<file path="src/rtl/cpu_pkg.sv">
// Shared types and constants for the CPU load/store path: FSM states,
// word geometry and the address-error rule used by the data memory responder.
package cpu_pkg;

   typedef enum logic [1:0] {
      IDLE = 2'd0,
      WAIT = 2'd1,
      RESP = 2'd2
   } state_t;

   localparam int WORD_BYTES     = 4;
   localparam int MEM_DEPTH_LOG2 = 6;

   // A word access is legal only when word aligned and inside the array.
   function automatic logic addr_err(input logic [31:0] addr, input int depth_log2);
      logic misaligned;
      logic out_of_range;
      misaligned   = (addr % WORD_BYTES) != 32'd0;
      out_of_range = (addr >> (depth_log2 + 2)) != 32'd0;
      return misaligned || out_of_range;
   endfunction

endpackage

</file>
<file path="src/rtl/mem_array_sp.sv">
// Single-port synchronous word RAM with write enable and registered read.
// Contents are deliberately not reset so the array maps onto block RAM.
module mem_array_sp #(
   parameter int DEPTH_LOG2 = 6,
   parameter int WIDTH      = 32
) (
   input  logic                  clk,
   input  logic                  we,
   input  logic                  re,
   input  logic [DEPTH_LOG2-1:0] addr,
   input  logic [WIDTH-1:0]      wdata,
   output logic [WIDTH-1:0]      rdata
);

   logic [WIDTH-1:0] mem_reg [0:(1<<DEPTH_LOG2)-1];
   logic [WIDTH-1:0] rdata_reg;

   always_ff @(posedge clk) begin
      if (we) begin
         mem_reg[addr] <= wdata;
      end
      if (re) begin
         rdata_reg <= mem_reg[addr];
      end
   end

   assign rdata = rdata_reg;

endmodule

</file>
<file path="src/rtl/data_mem_responder.sv">
// Handshaked multi-cycle data memory for the CPU load/store port: one word
// transaction at a time, programmable access latency, error on bad addresses.
module data_mem_responder
   import cpu_pkg::*;
#(
   parameter int WAIT_CYCLES = 2,
   parameter int DEPTH_LOG2  = MEM_DEPTH_LOG2
) (
   input  logic        clk,
   input  logic        rst,
   input  logic        req_valid,
   output logic        req_ready,
   input  logic        req_we,
   input  logic [31:0] req_addr,
   input  logic [31:0] req_wdata,
   output logic        rsp_valid,
   input  logic        rsp_ready,
   output logic [31:0] rsp_rdata,
   output logic        rsp_err,
   output logic        busy,
   output logic [15:0] acc_cnt
);

   localparam bit         HAS_WAIT  = (WAIT_CYCLES != 0);
   localparam logic [3:0] WAIT_LOAD = HAS_WAIT ? 4'(WAIT_CYCLES - 1) : 4'd0;

   state_t      state_reg;
   logic [3:0]  cnt_reg;
   logic        we_reg;
   logic [31:0] addr_reg;
   logic [31:0] wdata_reg;
   logic        req_ready_reg;
   logic        rsp_valid_reg;
   logic        rsp_err_reg;
   logic        rd_ok_reg;
   logic        busy_reg;
   logic [15:0] acc_cnt_reg;

   logic        accept;
   logic        commit;
   logic        c_we;
   logic [31:0] c_addr;
   logic [31:0] c_wdata;
   logic        c_err;
   logic [31:0] ram_rdata;

   assign accept = (state_reg == IDLE) && req_valid && req_ready_reg;

   // With no wait cycles the commit happens on the acceptance edge itself,
   // so the request fields come straight from the port instead of the latch.
   assign c_we    = (state_reg == IDLE) ? req_we    : we_reg;
   assign c_addr  = (state_reg == IDLE) ? req_addr  : addr_reg;
   assign c_wdata = (state_reg == IDLE) ? req_wdata : wdata_reg;
   assign c_err   = addr_err(c_addr, DEPTH_LOG2);

   assign commit = !rst &&
                   ((accept && !HAS_WAIT) ||
                    ((state_reg == WAIT) && (cnt_reg == 4'd0)));

   mem_array_sp #(
      .DEPTH_LOG2 (DEPTH_LOG2),
      .WIDTH      (32)
   ) u_mem (
      .clk   (clk),
      .we    (commit && c_we && !c_err),
      .re    (commit && !c_we && !c_err),
      .addr  (c_addr[DEPTH_LOG2+1:2]),
      .wdata (c_wdata),
      .rdata (ram_rdata)
   );

   always_ff @(posedge clk or posedge rst) begin
      if (rst) begin
         state_reg     <= IDLE;
         cnt_reg       <= 4'd0;
         we_reg        <= 1'b0;
         addr_reg      <= 32'd0;
         wdata_reg     <= 32'd0;
         req_ready_reg <= 1'b1;
         rsp_valid_reg <= 1'b0;
         rsp_err_reg   <= 1'b0;
         rd_ok_reg     <= 1'b0;
         busy_reg      <= 1'b0;
         acc_cnt_reg   <= 16'd0;
      end else begin
         unique case (state_reg)
            IDLE: begin
               if (accept) begin
                  we_reg        <= req_we;
                  addr_reg      <= req_addr;
                  wdata_reg     <= req_wdata;
                  req_ready_reg <= 1'b0;
                  busy_reg      <= 1'b1;
                  if (HAS_WAIT) begin
                     state_reg <= WAIT;
                     cnt_reg   <= WAIT_LOAD;
                  end else begin
                     state_reg     <= RESP;
                     rsp_valid_reg <= 1'b1;
                     rsp_err_reg   <= c_err;
                     rd_ok_reg     <= !c_we && !c_err;
                  end
               end
            end
            WAIT: begin
               if (cnt_reg == 4'd0) begin
                  state_reg     <= RESP;
                  rsp_valid_reg <= 1'b1;
                  rsp_err_reg   <= c_err;
                  rd_ok_reg     <= !c_we && !c_err;
               end else begin
                  cnt_reg <= cnt_reg - 4'd1;
               end
            end
            RESP: begin
               if (rsp_ready) begin
                  state_reg     <= IDLE;
                  rsp_valid_reg <= 1'b0;
                  rsp_err_reg   <= 1'b0;
                  rd_ok_reg     <= 1'b0;
                  req_ready_reg <= 1'b1;
                  busy_reg      <= 1'b0;
                  acc_cnt_reg   <= acc_cnt_reg + 16'd1;
               end
            end
            default: begin
               state_reg     <= IDLE;
               req_ready_reg <= 1'b1;
               rsp_valid_reg <= 1'b0;
               busy_reg      <= 1'b0;
            end
         endcase
      end
   end

   // RAM read register is not reset; the gate keeps stores/errors reading 0.
   assign rsp_rdata = rd_ok_reg ? ram_rdata : 32'd0;
   assign req_ready = req_ready_reg;
   assign rsp_valid = rsp_valid_reg;
   assign rsp_err   = rsp_err_reg;
   assign busy      = busy_reg;
   assign acc_cnt   = acc_cnt_reg;

endmodule
</file>
<file path="config.mk">
export PLATFORM = ihp-sg13g2
export DESIGN_NAME = data_mem_responder
export DESIGN_NICKNAME = d
export VERILOG_FILES = /design/src/rtl/cpu_pkg.sv /design/src/rtl/mem_array_sp.sv /design/src/rtl/data_mem_responder.sv
export SDC_FILE = /design/constraint.sdc
export NUM_CORES = 2
export LEC_CHECK = 0
export ABC_AREA = 0
export ABC_CLOCK_PERIOD_IN_PS = 4500
export BUFFER_PORTS_ARGS = -buffer_cell sg13g2_buf_2
export CORE_ASPECT_RATIO = 0.7
export CORE_MARGIN = 22
export CORE_UTILIZATION = 50
export DETAILED_ROUTE_END_ITERATION = 8
export PLACE_DENSITY = 0.68
export SLEW_MARGIN = 5
export SYNTH_ARGS = -nofsm -noshare
export SYNTH_HDL_FRONTEND = slang
export SYNTH_SLANG_ARGS = --single-unit
export TNS_END_PERCENT = 50
</file>
<file path="constraint.sdc">
create_clock -name clk -period 4.5 [get_ports clk]
set_clock_uncertainty 0.15 [all_clocks]
set_input_delay 0.675 -clock clk [delete_from_list [all_inputs] [get_ports clk]]
set_output_delay 0.675 -clock clk [all_outputs]
set_load 0.03 [all_outputs]
</file>
==> metrics.log <==
INFO  metric multiInputGateArea = 67900 um2
INFO  metric grt_antenna_before_repair = 5
INFO  metric run_status = finished with violations
INFO  metric worst_slew_margin_rel = 0.446
INFO  metric dominantRegCellSynth = dfrbpq_1
INFO  metric layout-area-overhead-vs-synth = 12.5%
INFO  metric timing.critical_path.from_type = register
INFO  metric synthesis.area_per_instance = 18.5 um2
INFO  metric wire_per_inst = 44.7 um
INFO  metric first_global_vias = 90584
INFO  metric tightest_slew = 1.39 ns
INFO  metric power_total = 0.0477 W
INFO  metric grt_setup_unrepaired = no
INFO  metric timing.final.hold_violations = 0
INFO  metric grt.metal2_usage = 0.335
INFO  metric boundaryPins = 121
INFO  metric dpl.hpwl = 484 mm
INFO  metric antenna_left = 0
INFO  metric vdd_drop_max = 9030 uV
INFO  metric area.sequential = 106000 um2
INFO  metric h_tree_levels = 6
INFO  metric core_region_area = 395000 um2
INFO  metric tritoncts_clock_tree = built
INFO  metric critPathKind = register to register
INFO  metric fin_area = 223000 um2
INFO  metric final.period_utilization = 0.894
INFO  metric synth.ff_latch_count = 2172
INFO  metric insertion_delay = 0.45 ns
INFO  metric pwr_per_cell_area = 214 nW/um2
INFO  metric gp_congestion = 0.627
INFO  metric violations_in_the_final_reports = fanout limit
INFO  metric cts_buffer_depth = 4
INFO  metric cts.hold.buffers_added = 0
INFO  metric cellLeakagePower = 12100 nW
INFO  metric postCtsSetupRepairBufs = 0
INFO  metric post_route_cells_drive_above_1_share = 0.107
INFO  metric clock_pin_slew_on_the_worst_setup_and_hold_paths = 0.02 ns
INFO  metric synth_cells = 10722
INFO  metric placement_rows = 139
INFO  metric power.switching_fraction = 0.168
INFO  metric cts-resized-gates = 0
INFO  metric seq_area_frac_synth = 0.536
INFO  metric crit_arrival = 4.20 ns
INFO  metric max_fanout_violation_count = 1
INFO  metric hold_crit_class = register to register
INFO  metric seqPwrFrac = 0.560
INFO  metric globalRouteTotalUtil = 0.167
INFO  metric intPower = 0.0397 W
INFO  metric clock.fmax = 0.248 GHz
INFO  metric metal4_usage_in_global_routing = 0.0213
INFO  metric metal3_usage = 0.297
INFO  metric cap_violations = 0
INFO  metric timing.critical_path.to_type = register
INFO  metric detailedRoute.firstIterationViolations = 9371
INFO  metric port_buffers = 120
INFO  metric first_pass_grt_wire_length = 840 mm
INFO  metric max_slew_violation_total_from_the_final_report = 0
INFO  metric worst-path-max-fanout = 8
INFO  metric netlist-cell-type-count = 39
INFO  metric power.share.clock = 0.401
INFO  metric firstDrtPassIters = 5
INFO  metric mappedNetlistArea = 199000 um2
INFO  metric drt-vias-per-instance = 6.86
INFO  metric clk_root_buffer_cell = buf_16
INFO  metric final_nets = 13821
INFO  metric setup_viol = 0
INFO  metric clock-sinks = 2172
INFO  metric power.share.combinational = 0.038
INFO  metric die_y = 571 um
INFO  metric overflow = 0
INFO  metric flip_flop_count_of_the_largest_register_all_copies_and_words_added = 2048
INFO  metric post-route-drc-count = 0
INFO  metric grt_max_degree = 9
INFO  metric layout_min_cycle_time = 4.02 ns
INFO  metric tapcell.inserted = 0
INFO  metric dpl-instance-area = 206000 um2
INFO  metric routed-via-count = 94623
INFO  metric design.die.area = 455000 um2
INFO  metric power.net_switching = 0.00800 W
INFO  metric fp.dieW = 797 um
INFO  metric yosysWarnings = 1
INFO  metric cp_data_required_time = 4.67 ns
INFO  metric fillCellCount = 20780
INFO  metric wirelength = 617 mm
INFO  metric aggregate_negative_setup_slack = 0 ns
INFO  metric cts_made_buffers = 345
INFO  metric initial_util = 0.502
INFO  metric grt.busiest_layer = Metal2
## path summary, 6_finish.rpt
| kind | start | to | slack, ns | depth (start not counted) |
|---|---|---|---|---|
| worst max-delay path | state_reg[1] | u_mem.rdata[31] | 0.48 | 11 |
| worst min-delay path | acc_cnt[15] | acc_cnt[15] | 0.12 | 1 |
| worst max register to register | state_reg[1] | u_mem.rdata[31] | 0.48 | 11 |
| worst min register to register | acc_cnt[15] | acc_cnt[15] | 0.12 | 1 |
| max in group asynchronous | rst | addr_reg[20] | 1.85 | 9 |
| min in group asynchronous | rst | acc_cnt[9] | 0.55 | 2 |
## metal layers
metal | vias up | wire, um
Metal3 | 6077 | 296000
Metal5 | - | 21200
Metal4 | 705 | 56100
Metal2 | 45031 | 244000
Metal1 | 42810 | -
## cell families after synthesis
group | count (synthesis) | share of synthesized area
compound gates | 3552 | 0.171
xor+xnor | 16 | 0.00117
buf+inv | 1515 | 0.122
flops | 2172 | 0.536
mux | 326 | 0.0298
other cells | 1 | 0.0000366
simple gates | 3140 | 0.140
## synth_stat cells, types with 46 or more instances
cell         n  area, um2
nand2_2    604       6580
dfrbpq_1  2172     106000
buf_4      292       4240
a22oi_1    479       5200
o21ai_1   2531      23000
buf_1      236       1710
nor4_1      81        882
and2_1     150       1360
and4_1     105       1520
buf_2      223       2020
nand2b_1    46        417
buf_8      321       7570
buf_16     157       7120
nand2_1   1711      12400
mux2_1     326       5910
inv_1      286       1560
nand3_1     79        717
a221oi_1   121       1760
a21oi_1    379       3440
nand4_1    227       2470
## power groups by stage
stage / logic (W) / clock network (W) / registers (W)
after CTS: 0.00172 / 0.0189 / 0.0267
after floorplan: 0.00113 / 0 / 0.0269
after global routing: 0.00191 / 0.0196 / 0.0268
final: 0.00183 / 0.0192 / 0.0267
after detailed placement: 0.00171 / 0 / 0.0270
after global placement: 0.00169 / 0 / 0.0269
## critical path, cell delays in order (launching register included)
cell and delay [ns]:
dfrbpq_1 0.29, or2_2 0.24, buf_1 0.14, buf_1 0.16
nand3_1 0.22, nand2_1 0.39, buf_1 0.34, a221oi_1 0.55
a21oi_1 0.35, nor4_1 0.67, nand4_1 0.24, mux2_1 0.15
## final cells by class
class | count | area share
Multi-Input combinational cell | 7034 | 0.304
Clock buffer | 393 | 0.0798
Tie cell | 2080 | 0.0676
Inverter | 286 | 0.00697
Timing Repair Buffer | 1833 | 0.0654
Antenna cell | 3 | 0.0000731
Clock inverter | 1 | 0.0000487
Sequential cell | 2172 | 0.476
## cells in the final DEF, fill, tap and decap left out, drive strengths merged, types with 7 or more instances in the layout
cell | netlist | final
nor3 | 16 | 16
xor2 | 7 | 7
and2 | 150 | 150
dfrbpq | 2172 | 2172
nand3b | 28 | 28
nor2 | 36 | 36
a221oi | 121 | 121
or4 | 7 | 7
nor4 | 82 | 82
a21o | 28 | 28
or2 | 20 | 20
mux2 | 326 | 326
nand2 | 2315 | 2315
a21oi | 393 | 393
inv | 286 | 287
o21ai | 2531 | 2531
xnor2 | 9 | 9
tiehi | 1 | 2080
nand2b | 58 | 58
and4 | 105 | 105
nor2b | 9 | 9
buf | 1229 | 2226
nand4 | 227 | 227
nand3 | 79 | 79
a22oi | 479 | 479
## metrics by stage
| stage | instances | hold WS [ns] | worst slack (ns) | utilization |
|---|---|---|---|---|
| floorplan | 12801 | 0.112 | 1.06 | - |
| global placement | 13405 | 0.120 | 0.491 | 0.520 |
| CTS | 13799 | 0.0968 | 0.674 | 0.565 |
| finish | 13802 | 0.122 | 0.475 | 0.565 |
| global route | 13799 | 0.111 | 0.467 | 0.565 |
| detailed placement | 13405 | 0.120 | 0.435 | 0.520 |
No activity file was read; power rests on OpenSTA's default activity.
